File: config.mk
export PLATFORM = ihp-sg13g2
export DESIGN_NAME = level_sweep_seq
export DESIGN_NICKNAME = d
export VERILOG_FILES = /design/src/rtl/level_sweep_seq.sv
export SDC_FILE = /design/constraint.sdc
export NUM_CORES = 1
export LEC_CHECK = 0
export BUFFER_PORTS_ARGS = -buffer_cell sg13g2_buf_2
export CORE_AREA = 18 18 119 221
export DETAILED_ROUTE_END_ITERATION = 8
export DIE_AREA = 0 0 137 239
export GPL_ROUTABILITY_DRIVEN = 1
export PLACE_DENSITY = 0.81
export REMOVE_ABC_BUFFERS = 1
export SLEW_MARGIN = 15
export SYNTH_ARGS = -nofsm -noshare
export SYNTH_HDL_FRONTEND = slang
export SYNTH_SLANG_ARGS = --single-unit
File: constraint.sdc
create_clock -name clk_i -period 2.08 [get_ports clk_i]
set_input_delay 0.416 -clock clk_i [delete_from_list [all_inputs] [get_ports clk_i]]
set_output_delay 0.416 -clock clk_i [all_outputs]
set_load 0.01 [all_outputs]
File: src/rtl/level_sweep_seq.sv
// level_sweep_seq: steps a DAC threshold per delay code until the comparator drops, reporting one crossing point per delay code.
// Define LEVEL_SWEEP_TIMEOUT_EN to add a strobe watchdog that drives err_o.
module level_sweep_seq #(
    parameter int DAC_CODE_WIDTH   = 16,
    parameter int DELAY_CODE_WIDTH = 10,
    parameter int SETTLE_STB       = 3,
    parameter int TIMEOUT_CYCLES   = 2**24
) (
    input  logic                        clk_i,
    input  logic                        rst_i,
    input  logic                        run_i,
    input  logic                        abort_i,
    input  logic                        stb_i,
    input  logic                        cmp_out_i,
    input  logic [DAC_CODE_WIDTH-1:0]   threshold_start_i,
    input  logic [DAC_CODE_WIDTH-1:0]   threshold_delta_i,
    input  logic [DELAY_CODE_WIDTH-1:0] d_code_delta_i,
    output logic [DAC_CODE_WIDTH-1:0]   threshold_o,
    output logic                        threshold_wre_o,
    input  logic                        threshold_rdy_i,
    output logic [DELAY_CODE_WIDTH-1:0] d_code_o,
    output logic                        busy_o,
    output logic                        done_o,
    output logic                        err_o,
    output logic                        point_rdy_o,
    output logic [DAC_CODE_WIDTH-1:0]   point_v_o,
    output logic [DELAY_CODE_WIDTH-1:0] point_t_o,
    output logic                        point_ovf_o
);
    localparam int SW = $clog2(SETTLE_STB + 2);
    typedef enum logic [2:0] {IDLE, DAC_WR, DAC_WAIT, SETTLE, SAMPLE, POINT, NEXT_T} state_t;
    state_t state;
    logic [DAC_CODE_WIDTH-1:0] start;
    logic [DAC_CODE_WIDTH-1:0] tdelta;
    logic [DELAY_CODE_WIDTH-1:0] ddelta;
    logic [SW-1:0] stb_cnt;
    logic [DAC_CODE_WIDTH:0] tsum;
    logic [DELAY_CODE_WIDTH:0] dsum;
    logic timeout;
    // the extra top bit of each sum flags a step past the code range
    assign tsum = {1'b0, threshold_o} + {1'b0, tdelta};
    assign dsum = {1'b0, d_code_o} + {1'b0, ddelta};
`ifdef LEVEL_SWEEP_TIMEOUT_EN
    localparam int WW = $clog2(TIMEOUT_CYCLES + 1);
    logic [WW-1:0] wd_cnt;
    logic waiting;
    assign waiting = (state == SETTLE) || (state == SAMPLE);
    assign timeout = waiting && !stb_i && (wd_cnt == WW'(TIMEOUT_CYCLES - 1));
    always_ff @(posedge clk_i) begin
        if (rst_i || !waiting || stb_i) wd_cnt <= '0;
        else wd_cnt <= wd_cnt + 1'b1;
        if (rst_i) err_o <= 1'b0;
        else if (state == IDLE && run_i && !abort_i) err_o <= 1'b0;
        else if (timeout) err_o <= 1'b1;
    end
`else
    assign timeout = 1'b0;
    assign err_o = 1'b0;
`endif
    always_ff @(posedge clk_i) begin
        threshold_wre_o <= 1'b0;
        done_o <= 1'b0;
        point_rdy_o <= 1'b0;
        if (rst_i) begin
            state <= IDLE;
            threshold_o <= '0;
            d_code_o <= '0;
            busy_o <= 1'b0;
            point_v_o <= '0;
            point_t_o <= '0;
            point_ovf_o <= 1'b0;
            start <= '0;
            tdelta <= '0;
            ddelta <= '0;
            stb_cnt <= '0;
        end else if (abort_i || timeout) begin
            state <= IDLE;
            busy_o <= 1'b0;
        end else begin
            case (state)
                IDLE: if (run_i) begin
                    start <= threshold_start_i;
                    tdelta <= (threshold_delta_i == '0) ? DAC_CODE_WIDTH'(1) : threshold_delta_i;
                    ddelta <= (d_code_delta_i == '0) ? DELAY_CODE_WIDTH'(1) : d_code_delta_i;
                    threshold_o <= threshold_start_i;
                    d_code_o <= '0;
                    busy_o <= 1'b1;
                    state <= DAC_WR;
                end
                DAC_WR: if (threshold_rdy_i) begin
                    threshold_wre_o <= 1'b1;
                    state <= DAC_WAIT;
                end
                // the write pulse marks the first DAC_WAIT cycle, when rdy may not yet have dropped
                DAC_WAIT: if (!threshold_wre_o && threshold_rdy_i) begin
                    stb_cnt <= '0;
                    state <= SETTLE;
                end
                SETTLE: if (SETTLE_STB == 0) state <= SAMPLE;
                else if (stb_i) begin
                    stb_cnt <= stb_cnt + 1'b1;
                    if (stb_cnt == SW'(SETTLE_STB - 1)) state <= SAMPLE;
                end
                SAMPLE: if (stb_i) begin
                    if (cmp_out_i && !tsum[DAC_CODE_WIDTH]) begin
                        threshold_o <= tsum[DAC_CODE_WIDTH-1:0];
                        state <= DAC_WR;
                    end else begin
                        point_v_o <= cmp_out_i ? '1 : threshold_o;
                        point_ovf_o <= cmp_out_i;
                        point_t_o <= d_code_o;
                        point_rdy_o <= 1'b1;
                        state <= POINT;
                    end
                end
                POINT: state <= NEXT_T;
                NEXT_T: if (dsum[DELAY_CODE_WIDTH]) begin
                    done_o <= 1'b1;
                    busy_o <= 1'b0;
                    state <= IDLE;
                end else begin
                    d_code_o <= dsum[DELAY_CODE_WIDTH-1:0];
                    threshold_o <= start;
                    state <= DAC_WR;
                end
                default: state <= IDLE;
            endcase
        end
    end
endmodule

==> metrics.txt, run 1 <==
CP Buf/Inv Count 1; GR Metal2 Demand/Resource 0.317; n_diodes 0; crit path kind reg2reg; FF+latch count, synth 105; initial antenna violation count 0; max-cap check violation count 0; leakage 443 nW; clk_skew 0.0179 ns; final net count 1094; drt pass-1 iters 5; P&R area growth vs syn 23.0%; Post-Place Setup Slack 0.0361 ns; Clk pwr share 0.353; chip height 239 microns; Num CTS Buffers 17; H-tree lvl count 4; Detail Route Antenna Nets 0; # Taps 0; crit-path cells a21oi_1, nor3_1, or4_1, nand4_1, nand3_1, a221oi_1, o21ai_1, and3_2, buf_4, nor2_1, nor3_1; sequential-to-total area share from yosys stat 0.450; Yosys cell types 31; combinational family with the most area after synthesis simple AND/OR/NAND/NOR gates; Tmin final 1.98 ns; sw power 0.000848 W; number of max-fanout violations in the final report 1; reg2reg setup slack 0.10 ns; failing checks max-fanout violations; worst vdd ir 0.0279 V; Metal4 Use GR 0.00240; fraction of the mapped netlist area in compound gates 0.159; ratio of cells with drive above 1 in the final layout 0.153; critical path required time 2.23 ns; Pwr per Cell Area 352 nW/um^2; gate count of the mapped netlist 786; Worst setup EP type flop; Worst-Margin Slew 0.326 ns; leading area contributor after synthesis dfrbpq_1; aggregate routed wire length 25.5 mm; largest net degree at the start of global routing 17; CTS tree built; core footprint 20100 sq um; Tightest Hold Check Type in2reg; CTS Sinks 105; total track usage 0.105; Ys Warns 1; Int Pwr 0.00411 W; root buf cell buf_8; Top delay family on crit path simple AND/OR/NAND/NOR gates; drt initial violations 510; setup slack after layout 0.104 ns; most used cell along the critical path nor3_1; final hold violation count 0; Simple-Gate Fraction of Synth Area 0.267; gr busiest metal Metal2; DIE WIDTH 137 microns; # setup viols final 0; hold buffer count at CTS 0; Final Slew Violations 0; sequential share of power 0.575; Sw Share 0.171; cell row count 53; crit-path max FO 7; vias per cell 5.85; Ports 107; Area contributors post-synth dfrbpq_1 45%, nand2_1 9.2%, a21oi_1 8.2%; status finished with violations; post-detail-place hpwl 20.7 mm; DRC errors left 0; Worst-path clk slew 0.03 ns; RSZ-0062 raised after global routing true; Worst setup SP type flop; port buffer count 105; via count 6140; Slew HR 0.870; post-synthesis mux area share 0.00793; drt wl/cell 24.3 microns; top cell type's share of synthesized area 0.450; Power Total 0.00496 W; GRT overflow 0; Logic pwr share 0.071; Main synth FF type dfrbpq_1; Mapped Area 11400 sq um; deepest clock path buffer count 2; Syn Area/Cell 14.6 sq um; global-route wire length before repair 38.8 mm; latest clock arrival within the worst-skew pair 0.31 ns; post-layout util 0.700; slowest CP cell and3_2; fmax 506 MHz; Worst EP arrival 2.13 ns; Initial Util 0.569; Metal3 Use GR 0.128; Tcrit/Tclk final 0.950; Die ar. 32700 sq um; CP max stage delay 0.26 ns; number of global-route vias before repair 5671; xor and xnor fraction of the mapped netlist area 0.0469; Final GP Congestion 0.521
[per-stage QoR]
step / hold slack (ns) / std cells / instance area [sq um] / TNS (ns)
2_1_floorplan: 0.269 / 825 / 11500 / -4.83
3_3_place_gp: 0.286 / 1013 / 13100 / 0
3_5_place_dp: 0.289 / 1013 / 13100 / 0
4_1_cts: 0.251 / 1037 / 13900 / 0
5_1_grt: 0.224 / 1050 / 14100 / -0.337
6_report: 0.281 / 1050 / 14100 / 0
[worst register-to-register path: cells and delay by family, from the launching register on]
kind                   cells  stage delay (ns)
AO/OA/AOI/OAI              3             0.40
buffers and inverters      1             0.14
flip-flops                 1             0.25
AND/OR/NAND/NOR            7             1.05
[power by group through the flow]
| stage | clock [W] | combinational, W | sequential, W |
|---|---|---|---|
| floorplan | 0 | 0.000175 | 0.00288 |
| global placement | 0 | 0.000335 | 0.00287 |
| detailed placement | 0 | 0.000340 | 0.00287 |
| CTS | 0.00177 | 0.000342 | 0.00285 |
| global route | 0.00185 | 0.000395 | 0.00285 |
| finish | 0.00175 | 0.000354 | 0.00285 |
[cells by family after synthesis]
family                 count (synthesis)
AND/OR/NAND/NOR                      364
XOR/XNOR                              37
AO/OA/AOI/OAI                        186
multiplexers                           5
buffers and inverters                 87
other                                  2
flip-flops                           105
[synth_stat cells (6+ instances only)]
cell and number:
inv_1 22, nand2b_1 11, and2_1 15, nand3_1 17, nor4_1 6, xor2_1 10, buf_2 8, dfrbpq_1 105
o21ai_1 51, buf_8 9, xnor2_1 27, a221oi_1 12, nor3_2 8, nand2_1 145, nand4_1 6, buf_1 43
nor2_1 73, a21o_1 14, a22oi_1 6, or2_1 12, nor3_1 50, a21oi_1 103, nor2b_1 7
[what timing repair did]
| item | CTS | global route |
|---|---|---|
| resized for setup | 0 | 23 |
| setup endpoints to repair | 0 | 48 |
| setup buffers | 0 | 15 |
[final cells by class]
cell class,count,area [sq um]
Multi-Input combinational cell,592,5520
Timing Repair Buffer,201,1720
Clock inverter,7,38.1
Clock buffer,17,749
Inverter,22,120
Fill cell,1019,6020
Tie cell,106,769
Sequential cell,105,5150
[state kept, by name, indices dropped and copies added (netlist names)]
name	count
busy_o	1
d_code_o	10
ddelta	10
done_o	1
point_ovf_o	1
point_rdy_o	1
point_t_o	10
point_v_o	16
start	16
state	3
stb_cnt	3
tdelta	16
threshold_o	16
threshold_wre_o	1
[path summary, 6_finish.rpt]
check	from	to	depth (start not counted)
max	threshold_o[0]	point_v_o[2]	11
min	threshold_start_i[6]	start[6]	3
max reg2reg	threshold_o[0]	point_v_o[2]	11
min reg2reg	point_t_o[9]	point_t_o[9]	2
[layout by cell type, fill, tap and decap left out, drive strengths merged, types with 7 or more instances in the layout]
| cell type | count |
|---|---|
| xnor2 | 27 |
| nor3 | 58 |
| nand2b | 11 |
| nor2 | 73 |
| xor2 | 10 |
| or2 | 12 |
| a221oi | 12 |
| dfrbpq | 105 |
| a21o | 14 |
| nand3 | 17 |
| nor2b | 7 |
| nor4 | 7 |
| and2 | 15 |
| a21oi | 103 |
| inv | 29 |
| buf | 218 |
| tiehi | 105 |
| o21ai | 51 |
| nand2 | 145 |
[layer usage]
metal | share of wire | wire length (microns) | vias up
Metal3 | 0.35 | 8940 | 242
Metal2 | 0.58 | 14900 | 2746
Metal4 | 0.066 | 1690 | 0
Metal1 | - | - | 3152
Metal5 | 0 | 0 | -
Note: power is estimated with default switching activity, not from simulation.
==> run 2: changes to the inputs <==
- CORE_AREA: 18 18 119 221 -> 18 18 147 278
- CTS_CLUSTER_DIAMETER: not set -> 120
- DIE_AREA: 0 0 137 239 -> 0 0 165 296
- PLACE_DENSITY: 0.81 -> not set
==> run 2 against run 1 <==
Effect of this change: the flow still finishes with violations (max-fanout violations); first-iteration DRC count shrank 37%; global-route usage shrank 2.9 points; critical endpoint is now point_v_o[13]; clock-buffer cell count is the same; flip-flop and latch count is the same.
==> metrics.txt, run 2 (synthesized netlist as in run 1, its figures left out) <==
status finished with violations (unchanged); failing checks max-fanout violations (unchanged); Metal4 WL 996 microns (was 1.69 mm); port buffer count 105 (unchanged); Power Total 0.00500 W (was 0.00496 W); DRT Metal2 WL 16.3 mm (was 14.9 mm); DRC errors left 0 (unchanged); Worst setup EP type flop (unchanged); CTS tree built (unchanged); core footprint 33100 sq um (was 20100 sq um); Worst R2R End point_v_o[13] (was point_v_o[2]); deepest clock path buffer count 2 (unchanged); Die ar. 48800 sq um (was 32700 sq um); CTS Sinks 105 (unchanged); initial antenna violation count 0 (unchanged); fin cells 1063 (was 1050); aggregate routed wire length 27.7 mm (was 25.5 mm); Initial Util 0.346 (was 0.569); Worst-path clk slew 0.03 ns (about the same); number of global-route vias before repair 5782 (was 5671); max-cap check violation count 0 (unchanged); slowest CP cell o21ai_1 (was and3_2); drt initial violations 321 (was 510); n_diodes 0 (unchanged); WHS Path Cells 3 (unchanged); cell row count 68 (was 53); fmax 519 MHz (was 506 MHz); Pwr per Cell Area 351 nW/um^2 (was 352 nW/um^2); Num CTS Buffers 17 (unchanged); Final Slew Violations 0 (unchanged); most used cell along the critical path nand3_1 (was nor3_1); largest net degree at the start of global routing 17 (unchanged); GRT overflow 0 (unchanged); crit path kind reg2reg (unchanged); dpl cells 1022 (was 1013); leakage 1230 nW (was 443 nW); post-detail-place hpwl 22.6 mm (was 20.7 mm); Metal3 WL 10.4 mm (was 8.94 mm); Final Cell Area 14200 sq um (was 14100 sq um); critical hold path startpoint threshold_start_i[6] (unchanged); reg2reg start threshold_o[10] (was threshold_o[0]); Post-Place Setup Slack 0.0227 ns (was 0.0361 ns); Worst Hold End start[6] (unchanged); Tmin final 1.93 ns (was 1.98 ns); Tightest Hold Check Type in2reg (unchanged); root buf cell buf_8 (unchanged); setup slack after layout 0.154 ns (was 0.104 ns); drt wl/cell 26.0 microns (was 24.3 microns); final net count 1107 (was 1094); final hold violation count 0 (unchanged); worst vdd ir 0.00635 V (was 0.0279 V); Reg2Reg Depth 12 (was 11); commonest non-fill, non-tap cells in the layout 145 x nand2_1, 117 x buf_2, 105 x tiehi (unchanged); DIE WIDTH 165 microns (was 137 microns); hold buffer count at CTS 0 (unchanged); ratio of cells with drive above 1 in the final layout 0.151 (was 0.153); total track usage 0.0764 (was 0.105); Worst-Margin Slew 0.345 ns (was 0.326 ns); CP max stage delay 0.25 ns (was 0.26 ns); crit-path max FO 7 (unchanged); Slew HR 0.863 (was 0.870); drt pass-1 iters 5 (unchanged); Tcrit/Tclk final 0.926 (was 0.950); number of max-fanout violations in the final report 1 (unchanged); Final GP Congestion 0.515 (was 0.521); critical path required time 2.26 ns (was 2.23 ns); P&R area growth vs syn 24.4% (was 23.0%); global-route wire length before repair 41.3 mm (was 38.8 mm); commonest non-fill, non-tap cell in the layout nand2_1 (unchanged); crit-path cells xor2_1, nand3_1, nor4_2, nand4_1, nand3_1, a221oi_1, o21ai_1, nand3_1, buf_2, buf_2, nor3_2, nor3_1 (was a21oi_1, nor3_1, or4_1, nand4_1, nand3_1, a221oi_1, o21ai_1, and3_2, buf_4, nor2_1, nor3_1); # setup viols final 0 (unchanged); Worst EP arrival 2.11 ns (was 2.13 ns); via count 6023 (was 6140); chip height 296 microns (was 239 microns); Ports 107 (unchanged); clk_skew 0.00293 ns (was 0.0179 ns); Hold WS 0.295 ns (was 0.281 ns); placed instance area 13200 sq um (was 13100 sq um); Detail Route Antenna Nets 0 (unchanged); reg2reg setup slack 0.15 ns (was 0.10 ns); latest clock arrival within the worst-skew pair 0.30 ns (was 0.31 ns); Worst setup SP type flop (unchanged); H-tree lvl count 4 (unchanged); # Taps 0 (unchanged); vias per cell 5.67 (was 5.85)
-- run 2: timing repair --
action	in CTS	in global routing
endpoints found under the setup margin	1	52
setup buffers	2	15
pin swaps	0	15
resized for setup	0	28
-- run 2: worst max path at each step --
stage	startpoint	end	slack [ns]
3_3_place_gp	d_code_o[1]	threshold_o[1]	0.09
6_report	threshold_o[10]	point_v_o[13]	0.15
5_1_grt	threshold_o[8]	threshold_o[15]	-0.007
4_1_cts	d_code_o[1]	d_code_o[1]	0.04
3_5_place_dp	tdelta[10]	point_v_o[3]	0.02
2_1_floorplan	threshold_o[8]	point_v_o[0]	-0.20
-- run 2: layer usage --
layer | part of all wire | GRT usage | vias to the layer above
Metal5 | 0 | 0 | -
Metal4 | 0.036 | 0.00116 | 2
Metal3 | 0.38 | 0.102 | 145
Metal2 | 0.59 | 0.212 | 2687
Metal1 | - | - | 3189
-- run 2: cell type report --
class	instances	area (sq um)
clock buffer	17	749
clock inverter	7	38.1
fill	2138	18800
multi-input combinational	592	5520
tie	106	769
inverter	22	120
timing repair buffer	214	1890
sequential	105	5150
-- run 2: report_power, final --
part	total [W]	internal, W	switching (W)
Sequential	0.00285	0.00281	0.0000368
Clock	0.00178	0.00116	0.000617
Combinational	0.000370	0.000142	0.000228
Total	0.00500	0.00411	0.000882
-- run 2: worst max-delay path: cells and delay by family (launching register included) --
kind / cells / cell delay, ns
AND/OR/NAND/NOR: 7 / 0.92
buffers and inverters: 2 / 0.26
flip-flops: 1 / 0.19
XOR/XNOR: 1 / 0.14
AO/OA/AOI/OAI: 2 / 0.30
-- run 2: metrics by stage --
step	util	TNS, ns
2_1_floorplan	-	-4.83
3_3_place_gp	0.398	0
3_5_place_dp	0.398	0
4_1_cts	0.422	0
5_1_grt	0.430	-0.00701
6_report	0.430	0
==> run 3: changes to the inputs <==
- SETUP_SLACK_MARGIN: not set -> 0.2
==> run 3 against run 2 <==
Effect of this change: combinational power up 8.9%; the flow still finishes with violations (max-fanout violations); die area unchanged; largest cell class unchanged; register-to-register slack better by 0.05 ns; largest power group unchanged; fmax up 2.9%; sequential power about the same; via count up 3.9%.
==> metrics.txt, run 3 (synthesized netlist as in run 1, its figures left out) <==
fill count 2054 (was 2138); # Taps 0 (unchanged); critical hold path startpoint point_t_o[4] (was threshold_start_i[6]); core footprint 33100 sq um (unchanged); commonest non-fill, non-tap cell in the layout nand2_1 (unchanged); leakage 1190 nW (was 1230 nW); cell row count 68 (unchanged); register area 5160 sq um (was 5150 sq um); Num CTS Buffers 17 (unchanged); number of global-route vias before repair 5855 (was 5782); chip height 296 microns (unchanged); post-detail-place hpwl 22.6 mm (unchanged); Die ar. 48800 sq um (unchanged); CTS Sinks 105 (unchanged); Worst-Margin Slew 0.334 ns (was 0.345 ns); Final Cell Area 15300 sq um (was 14200 sq um); max-cap check violation count 0 (unchanged); Tcrit/Tclk final 0.900 (was 0.926); root buf cell buf_8 (unchanged); fmax 534 MHz (was 519 MHz); Worst EP arrival 2.04 ns (was 2.11 ns); vias per cell 5.67 (about the same); initial antenna violation count 0 (unchanged); # setup viols final 0 (unchanged); Logic pwr share 0.080 (was 0.074); status finished with violations (unchanged); Clk pwr share 0.352 (was 0.356); Final GP Congestion 0.515 (unchanged); Worst setup EP type flop (unchanged); DIE WIDTH 165 microns (unchanged); failing checks max-fanout violations (unchanged); GR Metal2 Demand/Resource 0.215 (was 0.212); drt initial violations 318 (was 321); ratio of cells with drive above 1 in the final layout 0.221 (was 0.151); aggregate routed wire length 28.7 mm (was 27.7 mm); drt wl/cell 26.0 microns (about the same); Int Pwr 0.00413 W (was 0.00411 W); global-route wire length before repair 41.7 mm (was 41.3 mm); sequential share of power 0.568 (was 0.570); Final Slew Violations 0 (unchanged); Metal3 Use GR 0.102 (about the same); Ports 107 (unchanged); Tightest Hold Check Type reg2reg (was in2reg); Sw Share 0.176 (was 0.177); final net count 1149 (was 1107); area of the multi-input gates 5810 sq um (was 5520 sq um); P&R area growth vs syn 33.7% (was 24.4%); final hold violation count 0 (unchanged); sw power 0.000885 W (was 0.000882 W); port buffer count 105 (unchanged); drt pass-1 iters 5 (unchanged); Pwr per Cell Area 328 nW/um^2 (was 351 nW/um^2); Metal4 Use GR 0.00116 (unchanged); GRT overflow 0 (unchanged); commonest non-fill, non-tap cells in the layout 129 x nand2_1, 120 x buf_2, 110 x buf_1 (was 145 x nand2_1, 117 x buf_2, 105 x tiehi); latest clock arrival within the worst-skew pair 0.30 ns (about the same); H-tree lvl count 4 (unchanged); hold buffer count at CTS 0 (unchanged); Worst-path clk slew 0.03 ns (about the same); total track usage 0.0771 (was 0.0764); via count 6260 (was 6023); clk_skew 0.00345 ns (was 0.00293 ns); Reg2Reg Depth 15 (was 12); placed instance area 13200 sq um (unchanged); number of max-fanout violations in the final report 1 (unchanged); n_diodes 0 (unchanged); Setup TNS Final 0 ns (unchanged); crit path kind reg2reg (unchanged); deepest clock path buffer count 2 (unchanged); WHS Path Cells 2 (was 3); reg2reg start d_code_o[1] (was threshold_o[10]); DRC errors left 0 (unchanged); RSZ-0062 raised after global routing true; Worst setup SP type flop (unchanged); Initial Util 0.346 (unchanged); CTS tree built (unchanged); CP Launch Point d_code_o[1] (was threshold_o[10]); Tmin final 1.87 ns (was 1.93 ns); crit-path max FO 4 (was 7); Slew HR 0.867 (was 0.863); critical path required time 2.25 ns (was 2.26 ns); largest net degree at the start of global routing 17 (unchanged); worst vdd ir 0.0102 V (was 0.00635 V); Detail Route Antenna Nets 0 (unchanged); gr busiest metal Metal2 (unchanged)
## run 3: worst paths after layout
| check | to | slack [ns] |
|---|---|---|
| min reg2reg | point_t_o[4] | 0.29 |
| max reg2reg | d_code_o[3] | 0.21 |
| min | point_t_o[4] | 0.29 |
| max | d_code_o[3] | 0.21 |
## run 3: critical path, stage by stage (launching register included)
cell and delay [ns]:
dfrbpq_2 0.20, or2_1 0.11, a221oi_1 0.13, buf_2 0.12, o21ai_1 0.13, nand3_1 0.10
nand3_1 0.11, a22oi_1 0.15, buf_1 0.10, buf_2 0.07, buf_8 0.07, nand3_1 0.10
buf_2 0.12, buf_1 0.08, or3_1 0.13, o21ai_1 0.04
## run 3: metal layers
metal	routed length (microns)	vias to the layer above
Metal5	0	-
Metal3	10600	172
Metal1	-	3277
Metal2	16900	2811
Metal4	1190	0
## run 3: area by class of cell
| class | count | share of cell area |
|---|---|---|
| Clock buffer | 17 | 0.0490 |
| Clock inverter | 7 | 0.00249 |
| Inverter | 22 | 0.00783 |
| Multi-Input combinational cell | 592 | 0.380 |
| Sequential cell | 105 | 0.338 |
| Tie cell | 106 | 0.0503 |
| Timing Repair Buffer | 256 | 0.173 |
## run 3: stage by stage
| stage | setup slack, ns | hold WS (ns) | cells | util | power, W |
|---|---|---|---|---|---|
| floorplan | -0.201 | 0.269 | 825 | - | 0.00305 |
| global placement | 0.0926 | 0.285 | 1022 | 0.398 | 0.00322 |
| detailed placement | 0.0227 | 0.291 | 1022 | 0.398 | 0.00323 |
| CTS | 0.179 | 0.272 | 1065 | 0.429 | 0.00501 |
| global route | 0.0459 | 0.272 | 1105 | 0.463 | 0.00517 |
| finish | 0.209 | 0.295 | 1105 | 0.463 | 0.00502 |
## run 3: power by group through the flow
| stage | clock (W) | sequential (W) | combinational, W |
|---|---|---|---|
| 6_report | 0.00177 | 0.00285 | 0.000403 |
| 5_1_grt | 0.00187 | 0.00285 | 0.000449 |
| 4_1_cts | 0.00180 | 0.00285 | 0.000364 |
| 2_1_floorplan | 0 | 0.00288 | 0.000175 |
| 3_3_place_gp | 0 | 0.00287 | 0.000353 |
| 3_5_place_dp | 0 | 0.00287 | 0.000356 |
## run 3: timing repair
action,in CTS,in global routing
resized for setup,21,120
pin swaps,11,42
setup buffers,19,40
setup endpoints to repair,53,56
